This design was run with a modified .lib file in place of the original IHP SG13G2 PDK's. Gate delays, capacitances and power were changed (see the excerpt below), so these are not the results of the original IHP SG13G2. The PDK's .lef, .gds and wire RC files are unchanged.

$ cat config.mk
export PLATFORM = ihp-sg13g2
export DESIGN_NAME = fb_write_arbiter
export DESIGN_NICKNAME = d
export VERILOG_FILES = /design/src/rtl/hdmi_pkg.sv /design/src/rtl/rr_picker.sv /design/src/rtl/fb_write_arbiter.sv
export SDC_FILE = /design/constraint.sdc
export NUM_CORES = 1
export LEC_CHECK = 0
export BUFFER_PORTS_ARGS = -buffer_cell sg13g2_buf_4
export CAP_MARGIN = 5
export CORE_MARGIN = 20
export CORE_UTILIZATION = 47
export CTS_BUF_LIST = sg13g2_buf_8
export CTS_CLUSTER_SIZE = 6
export DETAILED_ROUTE_END_ITERATION = 8
export LIB_FILES = /design/modified/sg13g2_stdcell_typ_1p20V_25C.lib
export PLACE_DENSITY = 0.94
export SLEW_MARGIN = 10
export SYNTH_ARGS = -nofsm -noshare
export SYNTH_HDL_FRONTEND = slang
export SYNTH_HIERARCHICAL = 1
export SYNTH_SLANG_ARGS = --single-unit
$ cat constraint.sdc
create_clock -name clk_i -period 2.15 [get_ports clk_i]
set_clock_uncertainty 0.2 [all_clocks]
set_input_delay 0.215 -clock clk_i [delete_from_list [all_inputs] [get_ports clk_i]]
set_output_delay 0.215 -clock clk_i [all_outputs]
set_load 0.01 [all_outputs]
$ cat src/rtl/hdmi_pkg.sv
// Shared types for the HDMI frame-buffer write path: default bus-width
// typedefs and the arbiter FSM state encoding.
package hdmi_pkg;

  localparam int FB_ADDR_W = 17;
  localparam int FB_DATA_W = 16;

  typedef logic [FB_ADDR_W-1:0] fb_addr_t;
  typedef logic [FB_DATA_W-1:0] fb_data_t;

  typedef enum logic {
    IDLE  = 1'b0,
    GRANT = 1'b1
  } arb_state_e;

endpackage : hdmi_pkg

$ cat src/rtl/rr_picker.sv
// Combinational round-robin search: first set bit of req at or after ptr,
// scanning upward and wrapping back to index 0.
module rr_picker #(
  parameter int N     = 4,
  parameter int IDX_W = (N > 1) ? $clog2(N) : 1
) (
  input  logic [N-1:0]     req,
  input  logic [IDX_W-1:0] ptr,
  output logic             valid,
  output logic [IDX_W-1:0] idx
);

  int j;

  // NOTE: every output gets a default before the loop so no path leaves
  // them unassigned; otherwise synthesis infers a latch.
  always_comb begin
    valid = 1'b0;
    idx   = '0;
    j     = 0;
    for (int i = 0; i < N; i++) begin
      j = int'(ptr) + i;
      if (j >= N) j = j - N;
      if (!valid && req[j]) begin
        valid = 1'b1;
        idx   = IDX_W'(j);
      end
    end
  end

endmodule : rr_picker

$ cat src/rtl/fb_write_arbiter.sv
// Round-robin burst arbiter merging NREQ pixel writers onto the single HDMI
// frame-buffer write port. Define FB_ARB_VBLANK_ONLY_EN to restrict writes
// to vertical blanking.
module fb_write_arbiter
  import hdmi_pkg::*;
#(
  parameter int NREQ      = 4,
  parameter int ADDR_W    = 17,
  parameter int DATA_W    = 16,
  parameter int MAX_BURST = 16,
  localparam int IDX_W    = $clog2(NREQ),
  localparam int CNT_W    = $clog2(MAX_BURST + 1)
) (
  input  logic                         clk_i,
  input  logic                         rst_n_i,
  input  logic [NREQ-1:0]              req_i,
  input  logic [NREQ-1:0][ADDR_W-1:0]  addr_i,
  input  logic [NREQ-1:0][DATA_W-1:0]  data_i,
  output logic [NREQ-1:0]              gnt_o,
  input  logic                         vblank_i,
  output logic [ADDR_W-1:0]            pxl_addr_o,
  output logic [DATA_W-1:0]            pxl_data_o,
  output logic                         pxl_en_o,
  output logic                         busy_o,
  output logic [IDX_W-1:0]             owner_o
);

  arb_state_e        state_q, state_d;
  logic [IDX_W-1:0]  owner_q, owner_d;
  logic [IDX_W-1:0]  rr_ptr_q, rr_ptr_d;
  logic [CNT_W-1:0]  beat_cnt_q, beat_cnt_d;
  logic              pxl_en_q, pxl_en_d;
  logic [ADDR_W-1:0] pxl_addr_q, pxl_addr_d;
  logic [DATA_W-1:0] pxl_data_q, pxl_data_d;
  logic              rst_done_q;

  logic              win_open;
  logic              pick_valid;
  logic [IDX_W-1:0]  pick_idx;
  logic [NREQ-1:0]   grant_vec;
  logic              owner_req;
  logic              xfer;
  logic              burst_done;
  logic [IDX_W-1:0]  next_ptr;

`ifdef FB_ARB_VBLANK_ONLY_EN
  assign win_open = vblank_i;
`else
  logic unused_vblank;
  assign unused_vblank = vblank_i;
  assign win_open      = 1'b1;
`endif

  rr_picker #(
    .N     (NREQ),
    .IDX_W (IDX_W)
  ) u_rr_picker (
    .req   (req_i & {NREQ{win_open}}),
    .ptr   (rr_ptr_q),
    .valid (pick_valid),
    .idx   (pick_idx)
  );

  always_comb begin
    grant_vec = '0;
    if (state_q == GRANT) grant_vec[owner_q] = 1'b1;
  end

  // Closing the blanking window masks the ready so no beat slips through
  // on the cycle the grant is dropped.
  assign gnt_o      = grant_vec & {NREQ{win_open}};
  assign owner_req  = req_i[owner_q];
  assign xfer       = (state_q == GRANT) && owner_req && win_open;
  assign burst_done = xfer && (beat_cnt_q == CNT_W'(MAX_BURST - 1));
  assign next_ptr   = (owner_q == IDX_W'(NREQ - 1)) ? '0 : owner_q + IDX_W'(1);

  always_comb begin
    state_d    = state_q;
    owner_d    = owner_q;
    rr_ptr_d   = rr_ptr_q;
    beat_cnt_d = beat_cnt_q;
    pxl_en_d   = 1'b0;
    pxl_addr_d = pxl_addr_q;
    pxl_data_d = pxl_data_q;
    case (state_q)
      IDLE: begin
        // rst_done_q holds off the first grant for one edge after reset.
        if (pick_valid && rst_done_q) begin
          state_d    = GRANT;
          owner_d    = pick_idx;
          beat_cnt_d = '0;
        end
      end
      GRANT: begin
        if (xfer) begin
          pxl_en_d   = 1'b1;
          pxl_addr_d = addr_i[owner_q];
          pxl_data_d = data_i[owner_q];
          beat_cnt_d = beat_cnt_q + CNT_W'(1);
        end
        if (!owner_req || burst_done || !win_open) begin
          state_d  = IDLE;
          rr_ptr_d = next_ptr;
        end
      end
      default: state_d = IDLE;
    endcase
  end

  // NOTE: state registers use non-blocking assignments so every flop samples
  // pre-edge values regardless of statement order.
  always_ff @(posedge clk_i or negedge rst_n_i) begin
    if (!rst_n_i) begin
      state_q    <= IDLE;
      owner_q    <= '0;
      rr_ptr_q   <= '0;
      beat_cnt_q <= '0;
      pxl_en_q   <= 1'b0;
      pxl_addr_q <= '0;
      pxl_data_q <= '0;
      rst_done_q <= 1'b0;
    end else begin
      state_q    <= state_d;
      owner_q    <= owner_d;
      rr_ptr_q   <= rr_ptr_d;
      beat_cnt_q <= beat_cnt_d;
      pxl_en_q   <= pxl_en_d;
      pxl_addr_q <= pxl_addr_d;
      pxl_data_q <= pxl_data_d;
      rst_done_q <= 1'b1;
    end
  end

  assign pxl_en_o   = pxl_en_q;
  assign pxl_addr_o = pxl_addr_q;
  assign pxl_data_o = pxl_data_q;
  assign busy_o     = (state_q == GRANT);
  assign owner_o    = owner_q;

endmodule : fb_write_arbiter

$ cat ihp-sg13g2_excerpts/config.mk
# From ihp-sg13g2/config.mk (excerpt)
# A value set with ?= is a default, which the design's own settings replace.
export DONT_USE_CELLS += \
sg13g2_lgcp_1 \
sg13g2_sighold \
sg13g2_slgcp_1 \
sg13g2_dfrbp_2
export IO_PLACER_V ?= Metal2
export IO_PLACER_H ?= Metal3
export CORE_MARGIN ?= 17.5
export PLACE_DENSITY ?= 0.65
export MIN_ROUTING_LAYER    ?= Metal2
export MAX_ROUTING_LAYER    ?= Metal5
$ cat ihp-sg13g2_excerpts/tech.lef
# From ihp-sg13g2/lef/sg13g2_tech.lef (excerpt)
LAYER Metal1
  TYPE ROUTING ;
  DIRECTION HORIZONTAL ;
  PITCH 0.42 ;
  WIDTH 0.16 ;
END Metal1
LAYER Metal2
  TYPE ROUTING ;
  DIRECTION VERTICAL ;
  PITCH 0.48 ;
  WIDTH 0.20 ;
END Metal2
LAYER Metal3
  TYPE ROUTING ;
  DIRECTION HORIZONTAL ;
  PITCH 0.42 ;
  WIDTH 0.20 ;
END Metal3
LAYER Metal4
  TYPE ROUTING ;
  DIRECTION VERTICAL ;
  PITCH 0.48 ;
  WIDTH 0.20 ;
END Metal4
LAYER Metal5
  TYPE ROUTING ;
  DIRECTION HORIZONTAL ;
  PITCH 0.42 ;
  WIDTH 0.20 ;
END Metal5
# From ihp-sg13g2/lef/sg13g2_stdcell.lef (excerpt)
SITE CoreSite
  CLASS CORE ;
  SIZE 0.48 BY 3.78 ;
END CoreSite
$ cat ihp-sg13g2_excerpts/setRC.tcl
# From ihp-sg13g2/setRC.tcl (excerpt)
# Resistance in kohm and capacitance in pF, per um of wire. Final timing uses extracted values instead.
set_layer_rc -layer Metal2 -resistance 2.53519E-03 -capacitance 1.69121E-04
set_layer_rc -layer Metal3 -resistance 1.54329E-03 -capacitance 1.82832E-04
set_layer_rc -layer Metal4 -resistance 6.31424E-04 -capacitance 1.66454E-04
set_layer_rc -layer Metal5 -resistance 6.84051E-04 -capacitance 8.57431E-05
set_wire_rc -signal -resistance 2.07259E-03 -capacitance 1.73072E-04
set_wire_rc -clock -resistance 2.48603E-03 -capacitance 1.44812E-04
$ cat ihp-sg13g2_excerpts/modified/cells.lib
/* modified .lib: these are not the original PDK's values */
/* Excerpt of the modified library that the flow read. Cells: for some kinds of gate, the type with
   the most instances after synthesis of the first run. It also covers part of the worst setup path
   after synthesis of the first run. Delay tables are given for some arcs of that path, cut to the
   rows and columns near its slews and loads. Where several tables fit an arc's edges, the slowest
   sets its delay; tables that set no delay on this path are left out. Further tables are examples,
   with their first few index points only. Other cells, attributes and tables are omitted. */
/* /design/modified/sg13g2_stdcell_typ_1p20V_25C.lib (modified) */
library (sg13g2_stdcell_typ_1p20V_25C) {
  delay_model : table_lookup;
  capacitive_load_unit (1,pf);
  leakage_power_unit : "1pW";
  time_unit : "1ns";
  voltage_unit : "1V";
  nom_voltage : 1.2;
  power_lut_template (POWER_7x7ds1) {
    variable_1 : input_transition_time;
    variable_2 : total_output_net_capacitance;
  }
  lu_table_template (TIMING_DELAY_7x7ds1) {
    variable_1 : input_net_transition;
    variable_2 : total_output_net_capacitance;
  }
  power_lut_template (passive_POWER_7x1ds1) {
    variable_1 : input_transition_time;
  }
  cell (sg13g2_a21oi_1) {
    area : 9.072;
    cell_leakage_power : 218.651;
    pin (Y) {
      direction : "output";
      function : "!((A1*A2)+B1)";
    }
    pin (A1) {
      direction : "input";
      capacitance : 0.00316462;
      rise_capacitance : 0.00313522;
      fall_capacitance : 0.00319402;
    }
    pin (A2) {
      direction : "input";
      capacitance : 0.00320196;
      rise_capacitance : 0.00325061;
      fall_capacitance : 0.00315332;
    }
    pin (B1) {
      direction : "input";
      capacitance : 0.0030222;
      rise_capacitance : 0.00309624;
      fall_capacitance : 0.00294818;
    }
  }
  cell (sg13g2_a22oi_1) {
    area : 10.8486;
    pin (Y) {
      direction : "output";
      function : "!((A1*A2)+(B1*B2))";
      timing () {
        related_pin : "A2";
        timing_sense : negative_unate;
        timing_type : combinational;
        when : "(A1 * B1)";
        cell_rise (TIMING_DELAY_7x7ds1) {
          index_1 ("0.0186, 0.0966, 0.174");
          index_2 ("0.001, 0.0234");
          values ( \
            "0.0791949, 0.247899", \
            "0.117954, 0.291477", \
            "0.142217, 0.328057" \
          );
        }
      }
    }
    pin (A1) {
      direction : "input";
      capacitance : 0.00325879;
      rise_capacitance : 0.0032346;
      fall_capacitance : 0.00328298;
    }
    pin (A2) {
      direction : "input";
      capacitance : 0.00325047;
      rise_capacitance : 0.00330441;
      fall_capacitance : 0.00319655;
    }
    pin (B1) {
      direction : "input";
      capacitance : 0.00318976;
      rise_capacitance : 0.0033338;
      fall_capacitance : 0.00304573;
    }
    pin (B2) {
      direction : "input";
      capacitance : 0.00316616;
      rise_capacitance : 0.00323273;
      fall_capacitance : 0.0030996;
    }
  }
  cell (sg13g2_and3_1) {
    area : 12.7008;
    cell_leakage_power : 181.861;
    pin (X) {
      direction : "output";
      function : "(A*B*C)";
      timing () {
        related_pin : "A";
        timing_sense : positive_unate;
        timing_type : combinational;
        cell_rise (TIMING_DELAY_7x7ds1) {
          index_1 ("0.0186, 0.0966");
          index_2 ("0.001, 0.0234");
          values ( \
            "0.0737183, 0.135717", \
            "0.099794, 0.162211" \
          );
        }
      }
    }
    pin (A) {
      direction : "input";
      capacitance : 0.00291608;
      rise_capacitance : 0.00290789;
      fall_capacitance : 0.00292425;
    }
    pin (B) {
      direction : "input";
      capacitance : 0.00289157;
      rise_capacitance : 0.00294001;
      fall_capacitance : 0.00284313;
    }
    pin (C) {
      direction : "input";
      capacitance : 0.00290085;
      rise_capacitance : 0.0029631;
      fall_capacitance : 0.0028386;
    }
  }
  cell (sg13g2_buf_4) {
    area : 14.5152;
    pin (X) {
      direction : "output";
      function : "A";
      timing () {
        related_pin : "A";
        timing_sense : positive_unate;
        timing_type : combinational;
        cell_rise (TIMING_DELAY_7x7ds1) {
          index_1 ("0.0186, 0.0966");
          index_2 ("0.001, 0.0936, 0.156");
          values ( \
            "0.10346, 0.213849, 0.278121", \
            "0.164341, 0.276457, 0.340395" \
          );
        }
      }
    }
    pin (A) {
      direction : "input";
      capacitance : 0.00381321;
      rise_capacitance : 0.00397498;
      fall_capacitance : 0.00365146;
    }
  }
  cell (sg13g2_buf_8) {
    area : 23.5872;
    cell_leakage_power : 1302.26;
    pin (X) {
      direction : "output";
      function : "A";
      internal_power () {
        related_pin : "A";
        rise_power (POWER_7x7ds1) {
          index_1 ("0.0186, 0.0966");
          index_2 ("0.001, 0.1872, 0.312");
          values ( \
            "0.0298939, 0.0333128, 0.0334857", \
            "0.029305, 0.0316708, 0.0324888" \
          );
        }
      }
    }
    pin (A) {
      direction : "input";
      capacitance : 0.00882275;
      rise_capacitance : 0.00897012;
      fall_capacitance : 0.0086754;
    }
  }
  cell (sg13g2_dfrbpq_1) {
    area : 48.9888;
    cell_leakage_power : 847.457;
    pin (Q) {
      direction : "output";
      function : "IQ";
      timing () {
        related_pin : "CLK";
        timing_sense : non_unate;
        timing_type : rising_edge;
        cell_rise (TIMING_DELAY_7x7ds1) {
          index_1 ("0.0186, 0.0966, 0.174");
          index_2 ("0.001, 0.0234");
          values ( \
            "0.218837, 0.310178", \
            "0.271436, 0.363583", \
            "0.307373, 0.39935" \
          );
        }
      }
    }
    pin (CLK) {
      direction : "input";
      capacitance : 0.00409913;
      rise_capacitance : 0.00439464;
      fall_capacitance : 0.00375436;
      internal_power () {
        rise_power (passive_POWER_7x1ds1) {
          index_1 ("0.0186, 0.0966");
          values ( \
            "0.00894791, 0.00863501" \
          );
        }
      }
    }
    pin (D) {
      direction : "input";
      capacitance : 0.00210104;
      rise_capacitance : 0.0020861;
      fall_capacitance : 0.00211599;
    }
    pin (RESET_B) {
      direction : "input";
      capacitance : 0.00752826;
      rise_capacitance : 0.00754295;
      fall_capacitance : 0.007516;
    }
    ff (IQ,IQN) {
      clear : "RESET_B'";
      clocked_on : "CLK";
      next_state : "D";
    }
  }
  cell (sg13g2_inv_1) {
    area : 5.4432;
    cell_leakage_power : 61.7431;
    pin (Y) {
      direction : "output";
      function : "!(A)";
      timing () {
        related_pin : "A";
        timing_sense : negative_unate;
        timing_type : combinational;
        cell_rise (TIMING_DELAY_7x7ds1) {
          index_1 ("0.0186, 0.0966");
          index_2 ("0.001, 0.0234");
          values ( \
            "0.0197421, 0.081501", \
            "0.0382401, 0.122284" \
          );
        }
      }
    }
    pin (A) {
      direction : "input";
      capacitance : 0.00387106;
      rise_capacitance : 0.00394092;
      fall_capacitance : 0.00380121;
    }
  }
  cell (sg13g2_mux2_1) {
    area : 18.144;
    cell_leakage_power : 266.046;
    pin (X) {
      direction : "output";
      function : "(!S*A0)+(S*A1)";
      internal_power () {
        related_pin : "S";
        rise_power (POWER_7x7ds1) {
          index_1 ("0.0186, 0.0966");
          index_2 ("0.001, 0.0234");
          values ( \
            "0.00517376, 0.0053907", \
            "0.0051217, 0.00532764" \
          );
        }
      }
    }
    pin (A0) {
      direction : "input";
      capacitance : 0.00300299;
      rise_capacitance : 0.00304885;
      fall_capacitance : 0.00295713;
    }
    pin (A1) {
      direction : "input";
      capacitance : 0.00311538;
      rise_capacitance : 0.00316105;
      fall_capacitance : 0.00306971;
    }
    pin (S) {
      direction : "input";
      capacitance : 0.00545433;
      rise_capacitance : 0.00550432;
      fall_capacitance : 0.00540435;
    }
  }
  cell (sg13g2_mux4_1) {
    area : 38.1024;
    pin (X) {
      direction : "output";
      function : "(A0*(!S0*!S1))+(A1*(S0*!S1))+(A2*(!S0*S1))+(A3*(S0*S1))";
      timing () {
        related_pin : "S0";
        timing_sense : negative_unate;
        timing_type : combinational;
        when : "(A2 * !A3 * S1)";
        cell_fall (TIMING_DELAY_7x7ds1) {
          index_1 ("0.0186, 0.0966, 0.174");
          index_2 ("0.001, 0.0234");
          values ( \
            "0.161713, 0.228897", \
            "0.194575, 0.261642", \
            "0.215539, 0.282532" \
          );
        }
      }
    }
    pin (A0) {
      direction : "input";
      capacitance : 0.00300499;
      rise_capacitance : 0.00305195;
      fall_capacitance : 0.00295803;
    }
    pin (A1) {
      direction : "input";
      capacitance : 0.00298052;
      rise_capacitance : 0.00302459;
      fall_capacitance : 0.00293646;
    }
    pin (A2) {
      direction : "input";
      capacitance : 0.00300353;
      rise_capacitance : 0.00304862;
      fall_capacitance : 0.00295844;
    }
    pin (A3) {
      direction : "input";
      capacitance : 0.00307023;
      rise_capacitance : 0.00311406;
      fall_capacitance : 0.0030264;
    }
    pin (S0) {
      direction : "input";
      capacitance : 0.00890868;
      rise_capacitance : 0.0106171;
      fall_capacitance : 0.00720025;
    }
    pin (S1) {
      direction : "input";
      capacitance : 0.00541949;
      rise_capacitance : 0.00547916;
      fall_capacitance : 0.00535982;
    }
  }
  cell (sg13g2_nand2_1) {
    area : 7.2576;
    cell_leakage_power : 114.556;
    pin (Y) {
      direction : "output";
      function : "!(A*B)";
      timing () {
        related_pin : "A";
        timing_sense : negative_unate;
        timing_type : combinational;
        cell_rise (TIMING_DELAY_7x7ds1) {
          index_1 ("0.0186, 0.0966");
          index_2 ("0.001, 0.0234");
          values ( \
            "0.0268072, 0.102495", \
            "0.0515726, 0.152825" \
          );
        }
      }
    }
    pin (A) {
      direction : "input";
      capacitance : 0.00349198;
      rise_capacitance : 0.00354244;
      fall_capacitance : 0.00344151;
    }
    pin (B) {
      direction : "input";
      capacitance : 0.00360353;
      rise_capacitance : 0.0037462;
      fall_capacitance : 0.00346084;
    }
  }
  cell (sg13g2_nor3_1) {
    area : 9.072;
    cell_leakage_power : 90.3299;
    pin (Y) {
      direction : "output";
      function : "!(A+B+C)";
      timing () {
        related_pin : "A";
        timing_sense : negative_unate;
        timing_type : combinational;
        cell_rise (TIMING_DELAY_7x7ds1) {
          index_1 ("0.0186, 0.0966");
          index_2 ("0.001, 0.0234");
          values ( \
            "0.119756, 0.429939", \
            "0.15965, 0.472655" \
          );
        }
      }
    }
    pin (A) {
      direction : "input";
      capacitance : 0.00454658;
      rise_capacitance : 0.0044849;
      fall_capacitance : 0.00460825;
    }
    pin (B) {
      direction : "input";
      capacitance : 0.00456361;
      rise_capacitance : 0.0045491;
      fall_capacitance : 0.00457814;
    }
    pin (C) {
      direction : "input";
      capacitance : 0.00437713;
      rise_capacitance : 0.00449403;
      fall_capacitance : 0.00426022;
    }
  }
  cell (sg13g2_o21ai_1) {
    area : 9.072;
    cell_leakage_power : 120.308;
    pin (Y) {
      direction : "output";
      function : "!((A1+A2)*B1)";
      timing () {
        related_pin : "A2";
        timing_sense : negative_unate;
        timing_type : combinational;
        cell_rise (TIMING_DELAY_7x7ds1) {
          index_1 ("0.0186, 0.0966, 0.174");
          index_2 ("0.001, 0.0234");
          values ( \
            "0.0590686, 0.218528", \
            "0.0887764, 0.254512", \
            "0.109627, 0.289663" \
          );
        }
      }
    }
    pin (A1) {
      direction : "input";
      capacitance : 0.00485503;
      rise_capacitance : 0.00498842;
      fall_capacitance : 0.00472164;
    }
    pin (A2) {
      direction : "input";
      capacitance : 0.00481046;
      rise_capacitance : 0.00507966;
      fall_capacitance : 0.00454127;
    }
    pin (B1) {
      direction : "input";
      capacitance : 0.00462187;
      rise_capacitance : 0.00475145;
      fall_capacitance : 0.00449228;
    }
  }
  cell (sg13g2_or4_1) {
    area : 14.5152;
    cell_leakage_power : 224.637;
    pin (X) {
      direction : "output";
      function : "(A+B+C+D)";
      timing () {
        related_pin : "A";
        timing_sense : positive_unate;
        timing_type : combinational;
        cell_rise (TIMING_DELAY_7x7ds1) {
          index_1 ("0.0186, 0.0966, 0.174");
          index_2 ("0.001, 0.0234, 0.039");
          values ( \
            "0.091868, 0.18658, 0.246671", \
            "0.150457, 0.24496, 0.305072", \
            "0.190943, 0.287126, 0.347019" \
          );
        }
      }
    }
    pin (A) {
      direction : "input";
      capacitance : 0.00315718;
      rise_capacitance : 0.00317324;
      fall_capacitance : 0.00314111;
    }
    pin (B) {
      direction : "input";
      capacitance : 0.00304652;
      rise_capacitance : 0.00308935;
      fall_capacitance : 0.00300371;
    }
    pin (C) {
      direction : "input";
      capacitance : 0.00300656;
      rise_capacitance : 0.00306875;
      fall_capacitance : 0.00294437;
    }
    pin (D) {
      direction : "input";
      capacitance : 0.00290639;
      rise_capacitance : 0.00303362;
      fall_capacitance : 0.00277917;
    }
  }
  cell (sg13g2_tiehi) {
    area : 7.2576;
    cell_leakage_power : 58.0661;
    pin (L_HI) {
      direction : "output";
      function : "1";
    }
  }
  cell (sg13g2_xor2_1) {
    area : 14.5152;
    cell_leakage_power : 240.262;
    pin (X) {
      direction : "output";
      function : "(A^B)";
      timing () {
        related_pin : "A";
        timing_sense : non_unate;
        timing_type : combinational;
        cell_rise (TIMING_DELAY_7x7ds1) {
          index_1 ("0.0186, 0.0966");
          index_2 ("0.001, 0.0234, 0.039");
          values ( \
            "0.0798676, 0.259307, 0.382205", \
            "0.118782, 0.304323, 0.427621" \
          );
        }
      }
    }
    pin (A) {
      direction : "input";
      capacitance : 0.00614744;
      rise_capacitance : 0.00622061;
      fall_capacitance : 0.00607426;
    }
    pin (B) {
      direction : "input";
      capacitance : 0.0054951;
      rise_capacitance : 0.00558194;
      fall_capacitance : 0.00540826;
    }
  }
}
# results with the modified .lib
# The excerpt's cells in the synthesized netlist of the first run
[synth_cells_by_type] cell_type="dfrbpq_1" n=45 total_area_um2=2204.5
[synth_cells_by_type] cell_type="mux2_1" n=38 total_area_um2=689.5
[synth_cells_by_type] cell_type="mux4_1" n=34 total_area_um2=1295.5
[synth_cells_by_type] cell_type="inv_1" n=9 total_area_um2=49.0
[synth_cells_by_type] cell_type="buf_8" n=6 total_area_um2=141.5
[synth_cells_by_type] cell_type="a21oi_1" n=6 total_area_um2=54.4
[synth_cells_by_type] cell_type="o21ai_1" n=6 total_area_um2=54.4
[synth_cells_by_type] cell_type="nand2_1" n=5 total_area_um2=36.3
[synth_cells_by_type] cell_type="and3_1" n=3 total_area_um2=38.1
[synth_cells_by_type] cell_type="nor3_1" n=3 total_area_um2=27.2
[synth_cells_by_type] cell_type="buf_4" n=2 total_area_um2=29.0
[synth_cells_by_type] cell_type="or4_1" n=1 total_area_um2=14.5
[synth_cells_by_type] cell_type="xor2_1" n=1 total_area_um2=14.5
[synth_cells_by_type] cell_type="a22oi_1" n=1 total_area_um2=10.8
[synth_cells_by_type] cell_type="tiehi" n=1 total_area_um2=7.3
[synth_cells_by_type] cell_type="types not in the excerpt (12)" n=23 total_area_um2=219.5
[synth_cells_by_type] cell_type="all cells" n=184 total_area_um2=4886.1

# Cell delays on the worst setup path before layout of the first run
# OpenSTA, ideal clock, no wires.
[synth_launch] path_type="register to register" launch_clock_arrival_ns=0.0000
[synth_arcs] cell_type="dfrbpq_1" arc="CLK -> Q" edge_in_out="rise -> rise" input_transition_ns=0.0000 load_cap_pF=0.0140 cell_delay_ns=0.2591 out_arrival_ns=0.2591
[synth_arcs] cell_type="buf_4" arc="A -> X" edge_in_out="rise -> rise" input_transition_ns=0.0937 load_cap_pF=0.0170 cell_delay_ns=0.1814 out_arrival_ns=0.4405
[synth_arcs] cell_type="mux4_1" arc="S0 -> X" edge_in_out="rise -> fall" input_transition_ns=0.0542 load_cap_pF=0.0206 cell_delay_ns=0.2354 out_arrival_ns=0.6759
[synth_arcs] cell_type="a22oi_1" arc="A2 -> Y" edge_in_out="fall -> rise" input_transition_ns=0.0765 load_cap_pF=0.0231 cell_delay_ns=0.2778 out_arrival_ns=0.9537
[synth_arcs] cell_type="a21oi_1" arc="B1 -> Y" edge_in_out="rise -> fall" input_transition_ns=0.2960 load_cap_pF=0.0045 cell_delay_ns=0.1130 out_arrival_ns=1.0667
[synth_arcs] cell_type="o21ai_1" arc="A2 -> Y" edge_in_out="fall -> rise" input_transition_ns=0.1062 load_cap_pF=0.0021 cell_delay_ns=0.0995 out_arrival_ns=1.1662
[synth_path_end] t_arrival_ns=1.1662 required_time_ns=1.7646 path_slack_ns=0.5984

# results with the modified .lib
==> key figures, run 1 <==
Synthesis
  – Ys Warns: 4
  – Top cells by area, synth: dfrbpq_1 45%, mux4_1 27%, mux2_1 14%
  – Mapped Area: roughly 0.0049 mm2
  – Cell taking the most area after synthesis: dfrbpq_1
  – Post-Syn Instances: between 150 and 200
  – Mapped Nets: approximately 320
  – Syn Area/Cell: 26.56 um2
  – Yosys top cell area share: 45.12%
  – Sequential-to-total area share from yosys stat: between 40% and 50%
  – Synthesized flop and latch total: 45
  – Post-synth cell types: 27

Drt
  – DRC Markers: 0
  – Wire per inst: between 30 and 40 um
  – TritonRoute pass-1 iters: 4
  – Via count: approximately 2200
  – Post-DR vias/cell: ~5.8
  – Drt total wl: 14020 um
  – Antenna viol nets, final: 0
  – Iteration-0 DRC Markers: 126

Status
  – Outcome: complete, no violations

Global route
  – Largest net degree at the start of global routing: 9
  – GRT busiest layer: Metal2
  – Antenna violations before repair: 0
  – Gr usage total: 9.330%
  – Vias in the first global route: between 2000 and 2500
  – Metal3 Use GR: 13.03%
  – GR Layer Usage Metal4: 0%
  – Metal2 GRT Util: about 26%
  – GRT overflow: 0
  – First-pass GRT wire length: around 20000 um

Cells and area
  – ANT cells: 0
  – P&R area growth vs syn: 57.78%
  – Commonest non-fill, non-tap cell in the layout: buf_4
  – Layout net count: 523
  – Share of layout cells above drive strength 1: 50.91%
  – Final Cell Area: around 0.0077 mm2
  – Register area: between 0.002 and 0.0025 mm2
  – Fillers: roughly 400
  – Highest-count cells in the layout ignoring fill and taps: 180 x buf_4, 45 x dfrbpq_1, 38 x mux2_1, 34 x mux4_1, 18 x buf_1
  – Multi-input gate area in the final layout: 0.002393 mm2

Power and ir drop
  – Net Sw Power: around 1.3 mW
  – P_int: 2.623 mW
  – Power share of the combinational group: 47.0%
  – Switching Share: between 30% and 40%
  – Clock Power Share: roughly an eighth
  – Pwr Density: a little over 500 mW/mm2
  – Peak supply drop: about 9000 uV
  – Lkg Pwr: a little over 300 nW
  – Sequential Power Share: roughly two fifths

Die
  – Starting Density: between 40% and 50%
  – Well-tap cell count: 0
  – # rows: 26
  – Number of I/O pins: 180
  – Vert. Die Dim: 142.0 um
  – Core ar.: ~0.010 mm2
  – Die Area: between 0.02 and 0.025 mm2
  – Die width: ~140 um

Timing
  – Final Hold Fails: 0
  – Actual slew at the worst max-slew pin: around 0.47 ns
  – Fmax: ~0.53 GHz
  – Setup violators final: 0
  – Min Tclk post-route: approximately 1.9 ns
  – Max-fanout violation count: 0
  – Relative slew slack: approximately four fifths
  – Unrepaired setup endpoints after global routing: no
  – Final Max Slew Viols: 0
  – Fin crit share: between 80% and 90%
  – Fin Setup TNS: 0 ns

Clocking
  – H-tree levels: 3
  – Sink Count: 45
  – Clk buf depth: 2
  – Num CTS Buffers: 9
  – Clock-pin slew on the worst setup and hold paths: about 0.05 ns
  – Hold_buf cts: 0
  – CTS tree: built
  – # Post-CTS Setup Buffers: 0
  – CTS resizes: 0
  – Clock Tree Root: buf_8
  – Worst-Skew Late Latency: 0.27 ns

Placement
  – PortBufs: 178
  – Placed cell area: about 0.0075 mm2
  – RD Place Congestion: just under 0.6
  – DPL Wire Length: 12150 um

Setup path
  – Critical path required time: slightly above 2 ns
  – Setup crit end kind: register
  – WP data arrival: roughly 1.8 ns
  – Startpoint Class: register
  – Crit-path max FO: 8
  – Kind of critical path: reg2reg

Hold path
  – Hold Crit Class: in2reg

Job
  – Max cap viols: 0
power by group through the flow:
stage	registers [mW]	clock network (mW)	logic (mW)
floorplan	1.58	0	1.10
global placement	1.56	0	1.79
detailed placement	1.58	0	1.84
CTS	1.56	0.520	1.85
global route	1.59	0.545	1.95
finish	1.56	0.509	1.83
cell families after synthesis:
logic type / count (synthesis) / synth area share (%)
simple gates: 26 / 5.050
xor+xnor: 1 / 0.2971
mux: 72 / 40.62
flops: 45 / 45.12
compound gates: 15 / 3.007
other cells: 1 / 0.1485
buf+inv: 24 / 5.756
worst paths after layout:
kind,slack [ns],cells after the start,start,to
worst min-delay path,0.1,3,data_i[10],pxl_data_o[10]
worst min register to register,0.20,1,pxl_addr_o[8],pxl_addr_o[8]
min in group asynchronous,0.45,2,rst_n_i,pxl_data_o[14]
worst max register to register,0.28,4,owner_o[0],pxl_addr_o[0]
max in group asynchronous,1.09,2,rst_n_i,pxl_addr_o[0]
worst max-delay path,0.28,4,owner_o[0],pxl_addr_o[0]
through the flow:
stage	total power, mW	hold WS, ns	instances	setup slack [ns]	utilization (%)
floorplan	2.682	0.1508	184	0.5984	-
global placement	3.351	0.1815	373	0.3302	74.80
detailed placement	3.414	0.1828	373	0.3005	74.80
CTS	3.934	0.08539	385	0.2711	77.09
global route	4.088	0.07852	385	0.1981	77.09
finish	3.901	0.09886	385	0.2752	77.09
cell type report:
type	instances	share of cell area (%)
multi-input combinational	114	31.04
sequential	45	28.59
clock inverter	3	0.2118
tie	1	0.09414
clock buffer	9	2.754
inverter	9	0.6354
timing repair buffer	204	36.67
critical path, stage by stage, from the launching register on:
cell      delay (ns)
dfrbpq_1        0.43
buf_2           0.38
buf_1           0.43
mux4_1          0.18
mux2_1          0.10
layer usage:
layer,wire length [um],up-vias,part of all wire (%)
Metal5,0,-,0
Metal4,224,0,1.6
Metal3,5686,34,41
Metal2,8108,1027,58
Metal1,-,1186,-
cell usage after synthesis, drive strengths merged:
cell type	count
a21o	1
a21oi	6
a221oi	1
a22oi	1
and2	2
and3	3
buf	15
dfrbpq	45
inv	9
mux2	38
mux4	34
nand2	6
nand2b	3
nand3	3
nand4	1
nor2	2
nor2b	1
nor3	3
o21ai	6
or3	1
or4	1
tiehi	1
xor2	1
flip-flops by register name (all words and copies together), names as in the netlist:
name,cells
pxl_addr_o,17
beat_cnt_q,5
rst_done_q,1
busy_o,1
owner_o,2
pxl_en_o,1
rr_ptr_q,2
pxl_data_o,16
No activity file was read; power rests on OpenSTA's default activity.
==> run 2: changes to the inputs <==
--- a/config.mk
+++ b/config.mk
@@ -9,11 +9,13 @@
 export CAP_MARGIN = 5
 export CORE_MARGIN = 20
 export CORE_UTILIZATION = 47
-export CTS_BUF_LIST = sg13g2_buf_8
+export CTS_BUF_LIST = sg13g2_buf_4
 export CTS_CLUSTER_SIZE = 6
 export DETAILED_ROUTE_END_ITERATION = 8
 export LIB_FILES = /design/modified/sg13g2_stdcell_typ_1p20V_25C.lib
+export MAX_ROUTING_LAYER = Metal4
 export PLACE_DENSITY = 0.94
+export SKIP_CTS_REPAIR_TIMING = 1
 export SLEW_MARGIN = 10
 export SYNTH_ARGS = -nofsm -noshare
 export SYNTH_HDL_FRONTEND = slang
# results with the modified .lib
==> run 2 against run 1 <==
Against the previous run: total power increased by 6.1%; critical path depth grew 1; worst setup slack worse by 0.25 ns; via count increased by 43%; routed wire length increased by 51%; critical path type unchanged; the run now ends with hold timing unresolved; count of clock-buffer cells in the layout increased by 3; worst hold slack got worse by 0.10 ns.
==> key figures, run 2 (same netlist as run 1, synthesis figures left out) <==
Timing
  – Max-fanout violation count: 0 (unchanged)
  – Fmax: 0.4714 GHz (-12%)
  – Final Hold Fails: 2 (+2)
  – Relative slew slack: 80.73% (-0.43 points)
  – Hold_ws: -0.004017 ns (-0.1029 ns)
  – Fin Setup TNS: 0 ns (unchanged)
  – Setup violators final: 0 (unchanged)
  – Fin crit share: 98.66% (+11 points)
  – Min Tclk post-route: 2.121 ns (+0.2463 ns)
  – Actual slew at the worst max-slew pin: 0.4831 ns (+0.01076 ns)
  – Final Max Slew Viols: 0 (unchanged)

Power and ir drop
  – Pwr Density: 444.8 mW/mm2 (-12%)
  – Sequential Power Share: 38.6% (-1.4 points)
  – Peak supply drop: 3787 uV (-58%)
  – Power share of the combinational group: 51.3% (+4.3 points)
  – Clock Power Share: 10.1% (-2.9 points)
  – Net Sw Power: 1.489 mW (+17%)
  – Switching Share: 35.99% (+3.2 points)
  – Lkg Pwr: 298.8 nW (-2.8%)
  – P_int: 2.649 mW (+1.0%)

Cells and area
  – Layout net count: 624 (+19%)
  – Share of layout cells above drive strength 1: 40.95% (-10 points)
  – P&R area growth vs syn: 90.42%
  – Highest-count cells in the layout ignoring fill and taps: 192 x buf_4, 101 x dlygate4sd3_1, 45 x dfrbpq_1, 38 x mux2_1, 34 x mux4_1
  – ANT cells: 0 (unchanged)
  – Commonest non-fill, non-tap cell in the layout: buf_4
  – Fillers: 167 (-57%)
  – Number of flip-flops in the largest register: 17 (unchanged)
  – Final Cell Area: 0.009304 mm2 (+21%)

Clocking
  – Sink Count: 45 (unchanged)
  – H-tree levels: 3 (unchanged)
  – Num CTS Buffers: 9 (unchanged)
  – CTS tree: built
  – Clock Tree Root: buf_4
  – Worst-Skew Late Latency: 0.38 ns (+0.11 ns)
  – Clock-pin slew on the worst setup and hold paths: 0.09 ns (+0.04 ns)
  – Clk buf depth: 2 (unchanged)

Global route
  – Largest net degree at the start of global routing: 9 (unchanged)
  – First-pass GRT wire length: 19780 um (+0.22%)
  – Vias in the first global route: 2406 (+1.3%)
  – GRT overflow: 0 (unchanged)
  – Gr usage total: 13.04% (+3.7 points)
  – Antenna violations before repair: 0 (unchanged)

Die
  – Core ar.: 0.01000 mm2 (unchanged)
  – Number of I/O pins: 180 (unchanged)
  – Die Area: 0.02015 mm2 (unchanged)
  – Vert. Die Dim: 142.0 um (unchanged)
  – Die width: 142.0 um (unchanged)
  – # rows: 26 (unchanged)
  – Well-tap cell count: 0 (unchanged)
  – Starting Density: 48.86% (unchanged)

Status
  – Failing checks: hold timing
  – Outcome: finished, violations left

Placement
  – DPL Wire Length: 12150 um (unchanged)
  – PortBufs: 178 (unchanged)
  – RD Place Congestion: 0.7436 (+26%)
  – Placed cell area: 0.007481 mm2 (unchanged)

Setup path
  – Crit-path max FO: 8 (unchanged)
  – Setup crit end kind: register
  – Startpoint Class: register
  – WP data arrival: 2.16 ns (+0.37 ns)
  – Kind of critical path: reg2reg
  – Critical path required time: 2.18 ns (+0.11 ns)

Drt
  – Via count: 3203 (+43%)
  – Antenna viol nets, final: 0 (unchanged)
  – DRC Markers: 0 (unchanged)
  – Drt total wl: 21190 um (+51%)
  – Wire per inst: 43.60 um (+20%)
  – Post-DR vias/cell: 6.591 (+13%)
  – Iteration-0 DRC Markers: 340 (+170%)
  – TritonRoute pass-1 iters: 5 (+1)

Job
  – Max cap viols: 0 (unchanged)

Hold path
  – Hold Crit Class: in2reg
==> run 2: changes by cell type in the layout (fill, tap and decap cells not counted), sizes merged <==
cell         delta
buf             +3
inv             -3
dlygate4sd3   +101
==> run 2: through the flow <==
step | hold slack, ns | util, % | total power, mW | setup WS, ns | std cells
final | -0.004017 | 93.03 | 4.139 | 0.02888 | 486
after global routing | -0.02716 | 93.03 | 4.285 | -0.02850 | 486
after CTS | -0.02711 | 76.54 | 3.813 | 0.2415 | 385
after detailed placement | 0.1828 | 74.80 | 3.414 | 0.3005 | 373
after global placement | 0.1815 | 74.80 | 3.351 | 0.3302 | 373
after floorplan | 0.1508 | - | 2.682 | 0.5984 | 184
==> run 2: power by group through the flow <==
stage / logic [mW] / clock network [mW] / registers, mW
3_3_place_gp: 1.79 / 0 / 1.56
2_1_floorplan: 1.10 / 0 / 1.58
4_1_cts: 1.85 / 0.407 / 1.56
6_report: 2.12 / 0.419 / 1.60
3_5_place_dp: 1.84 / 0 / 1.58
5_1_grt: 2.23 / 0.443 / 1.62
==> run 2: final cells by class <==
type / instances / area, um2 / share of cell area, %
Timing Repair Buffer: 305 / 4476 / 48.11
Multi-Input combinational cell: 114 / 2393 / 25.72
Sequential cell: 45 / 2205 / 23.69
Clock buffer: 12 / 174.2 / 1.872
Inverter: 9 / 48.99 / 0.5265
Tie cell: 1 / 7.258 / 0.07800
==> run 2: critical path: stages (launching register included) <==
cell and delay, ns:
dfrbpq_1 0.33, buf_2 0.28, buf_1 0.34, mux4_1 0.16
dlygate4sd3_1 0.56, mux2_1 0.10
==> run 2: final timing paths <==
check                               start        endpoint  slack (ns)  cells after the start
hold / removal                 data_i[29]  pxl_data_o[13]      -0.004                      3
setup / recovery               owner_o[1]   pxl_data_o[9]        0.03                      5
min in group asynchronous         rst_n_i  pxl_data_o[11]        0.40                      2
hold reg to reg            pxl_data_o[13]  pxl_data_o[13]        0.22                      1
setup reg to reg               owner_o[1]   pxl_data_o[9]        0.03                      5
max in group asynchronous         rst_n_i   pxl_data_o[8]        1.16                      2
==> run 2: metal layers <==
metal	routed length, um	GRT usage, %
Metal2	11510	26.07
Metal3	7510	13.03
Metal4	2165	0
Metal5	0	-
==> run 3: changes to the inputs <==
--- a/config.mk
+++ b/config.mk
@@ -13,7 +13,6 @@
 export CTS_CLUSTER_SIZE = 6
 export DETAILED_ROUTE_END_ITERATION = 8
 export LIB_FILES = /design/modified/sg13g2_stdcell_typ_1p20V_25C.lib
-export MAX_ROUTING_LAYER = Metal4
 export PLACE_DENSITY = 0.94
 export SKIP_CTS_REPAIR_TIMING = 1
 export SLEW_MARGIN = 10
# results with the modified .lib
==> run 3 against run 2 <==
Against the previous run: the run still ends with hold timing unresolved; die area stayed put; count of clock-buffer cells in the layout did not move; total power about the same; sequential power about the same; core utilization unchanged; largest power group unchanged; global-route usage is 3.7 points lower; sequential cell count stayed put; via count rose by 1.6%; critical path depth did not move; combinational power about the same.
==> key figures, run 3 (same netlist as run 1, synthesis figures left out) <==
Status
  – Outcome: finished, violations left
  – Failing checks: hold timing

Clocking
  – Clk buf depth: 2 (unchanged)
  – Worst-Skew Late Latency: 0.38 ns (about the same)
  – Num CTS Buffers: 9 (unchanged)
  – Sink Count: 45 (unchanged)
  – H-tree levels: 3 (unchanged)
  – Clock-pin slew on the worst setup and hold paths: 0.08 ns (about the same)
  – Clock Tree Root: buf_4
  – CTS tree: built

Job
  – Max cap viols: 0 (unchanged)

Die
  – Die Area: 0.02015 mm2 (unchanged)
  – Vert. Die Dim: 142.0 um (unchanged)
  – Core ar.: 0.01000 mm2 (unchanged)
  – Starting Density: 48.86% (unchanged)
  – Die width: 142.0 um (unchanged)
  – # rows: 26 (unchanged)
  – Well-tap cell count: 0 (unchanged)
  – Number of I/O pins: 180 (unchanged)

Setup path
  – Slowest CP cell: dlygate4sd3_1
  – R2R cell count: 5 (unchanged)
  – WP data arrival: 2.17 ns (about the same)
  – CP cell instances: buf_2 -> buf_1 -> mux4_1 -> dlygate4sd3_1 -> mux2_1
  – CP peak stage delay: 0.56 ns (about the same)
  – Kind of critical path: reg2reg
  – Crit-path max FO: 8 (unchanged)
  – Setup crit end kind: register
  – Critical path required time: 2.19 ns (about the same)
  – Startpoint Class: register

Drt
  – DRC Markers: 0 (unchanged)
  – Routed length on Metal2: 11630 um (+1.1%)
  – WL Metal3: 7489 um (-0.28%)
  – Via count: 3254 (+1.6%)
  – Drt total wl: 21210 um (about the same)
  – Iteration-0 DRC Markers: 342 (+0.59%)
  – Post-DR vias/cell: 6.695 (+1.6%)
  – TritonRoute pass-1 iters: 5 (unchanged)
  – Antenna viol nets, final: 0 (unchanged)
  – Wire per inst: 43.64 um (about the same)
  – Wire length on Metal4: 2078 um (-4.0%)

Global route
  – GRT overflow: 0 (unchanged)
  – Metal2 GRT Util: 25.91% (-0.16 points)
  – Gr usage total: 9.356% (-3.7 points)
  – Antenna violations before repair: 0 (unchanged)
  – GRT busiest layer: Metal2
  – GR Layer Usage Metal4: 0% (unchanged)
  – Metal3 Use GR: 13.12% (+0.089 points)
  – Vias in the first global route: 2386 (-0.83%)
  – First-pass GRT wire length: 19720 um (-0.29%)
  – Largest net degree at the start of global routing: 9 (unchanged)

Timing
  – Fin crit share: 99.28% (+0.62 points)
  – Final Max Slew Viols: 0 (unchanged)
  – Min Tclk post-route: 2.134 ns (+0.01336 ns)
  – Hold_ws: -0.009784 ns (-0.005767 ns)
  – Setup violators final: 0 (unchanged)
  – Max-fanout violation count: 0 (unchanged)
  – Relative slew slack: 80.29% (-0.44 points)
  – Actual slew at the worst max-slew pin: 0.4941 ns (+0.01105 ns)
  – Final Hold Fails: 4 (+2)
  – Fmax: 0.4685 GHz (-0.63%)

Cells and area
  – Layout net count: 624 (unchanged)
  – Commonest non-fill, non-tap cell in the layout: buf_4
  – Number of flip-flops in the largest register: 17 (unchanged)
  – Highest-count cells in the layout ignoring fill and taps: 192 x buf_4, 101 x dlygate4sd3_1, 45 x dfrbpq_1, 38 x mux2_1, 34 x mux4_1
  – P&R area growth vs syn: 90.42% (unchanged)
  – ANT cells: 0 (unchanged)
  – Share of layout cells above drive strength 1: 40.95% (unchanged)
  – Fillers: 167 (unchanged)

Power and ir drop
  – Lkg Pwr: 298.8 nW (unchanged)
  – Final Total Pwr: 4.139 mW (about the same)
  – Peak supply drop: 3841 uV (+1.4%)
  – Pwr Density: 444.9 mW/mm2 (about the same)

Placement
  – DPL Wire Length: 12150 um (unchanged)
  – PortBufs: 178 (unchanged)
  – RD Place Congestion: 0.5914 (-20%)

Hold path
  – Hold depth: 3 (unchanged)
  – Hold Crit Class: in2reg
[run 3: cell counts in the layout (fill, tap and decap cells not counted)]
No cell type changed its count.
[run 3: worst max-delay path: cells and delay by family (launching register included)]
family,cells,cell delay [ns]
buf+inv,3,1.20
flops,1,0.33
mux,2,0.26
[run 3: stage by stage]
step / TNS, ns / cell area [um2] / setup slack, ns / instances / util [%]
floorplan: 0 / 4886 / 0.5984 / 184 / -
global placement: 0 / 7481 / 0.3302 / 373 / 74.80
detailed placement: 0 / 7481 / 0.3005 / 373 / 74.80
CTS: 0 / 7655 / 0.2415 / 385 / 76.54
global route: -0.03462 / 9304 / -0.02846 / 486 / 93.03
finish: 0 / 9304 / 0.01552 / 486 / 93.03
[run 3: area by class of cell]
cell class,count,area [um2],share of cell area [%]
sequential,45,2205,23.69
timing repair buffer,305,4476,48.11
clock buffer,12,174.2,1.872
multi-input combinational,114,2393,25.72
tie,1,7.258,0.07800
inverter,9,48.99,0.5265
[run 3: power breakdown]
part | total, mW | switching (mW) | internal [mW]
registers | 1.60 | 0.234 | 1.36
clock network | 0.418 | 0.253 | 0.165
logic | 2.12 | 1.00 | 1.12
total | 4.14 | 1.49 | 2.65
[run 3: layer usage]
| layer | vias to the layer above | part of all wire, % |
|---|---|---|
| Metal4 | 2 | 9.8 |
| Metal5 | - | 0.042 |
| Metal2 | 1620 | 55 |
| Metal1 | 1387 | - |
| Metal3 | 245 | 35 |
[run 3: final timing paths]
check / start / slack (ns) / to
setup / recovery: owner_o[1] / 0.02 / pxl_data_o[9]
hold reg to reg: pxl_data_o[12] / 0.22 / pxl_data_o[12]
hold / removal: data_i[29] / -0.01 / pxl_data_o[13]
max in group asynchronous: rst_n_i / 1.16 / pxl_addr_o[0]
setup reg to reg: owner_o[1] / 0.02 / pxl_data_o[9]
min in group asynchronous: rst_n_i / 0.39 / pxl_data_o[11]
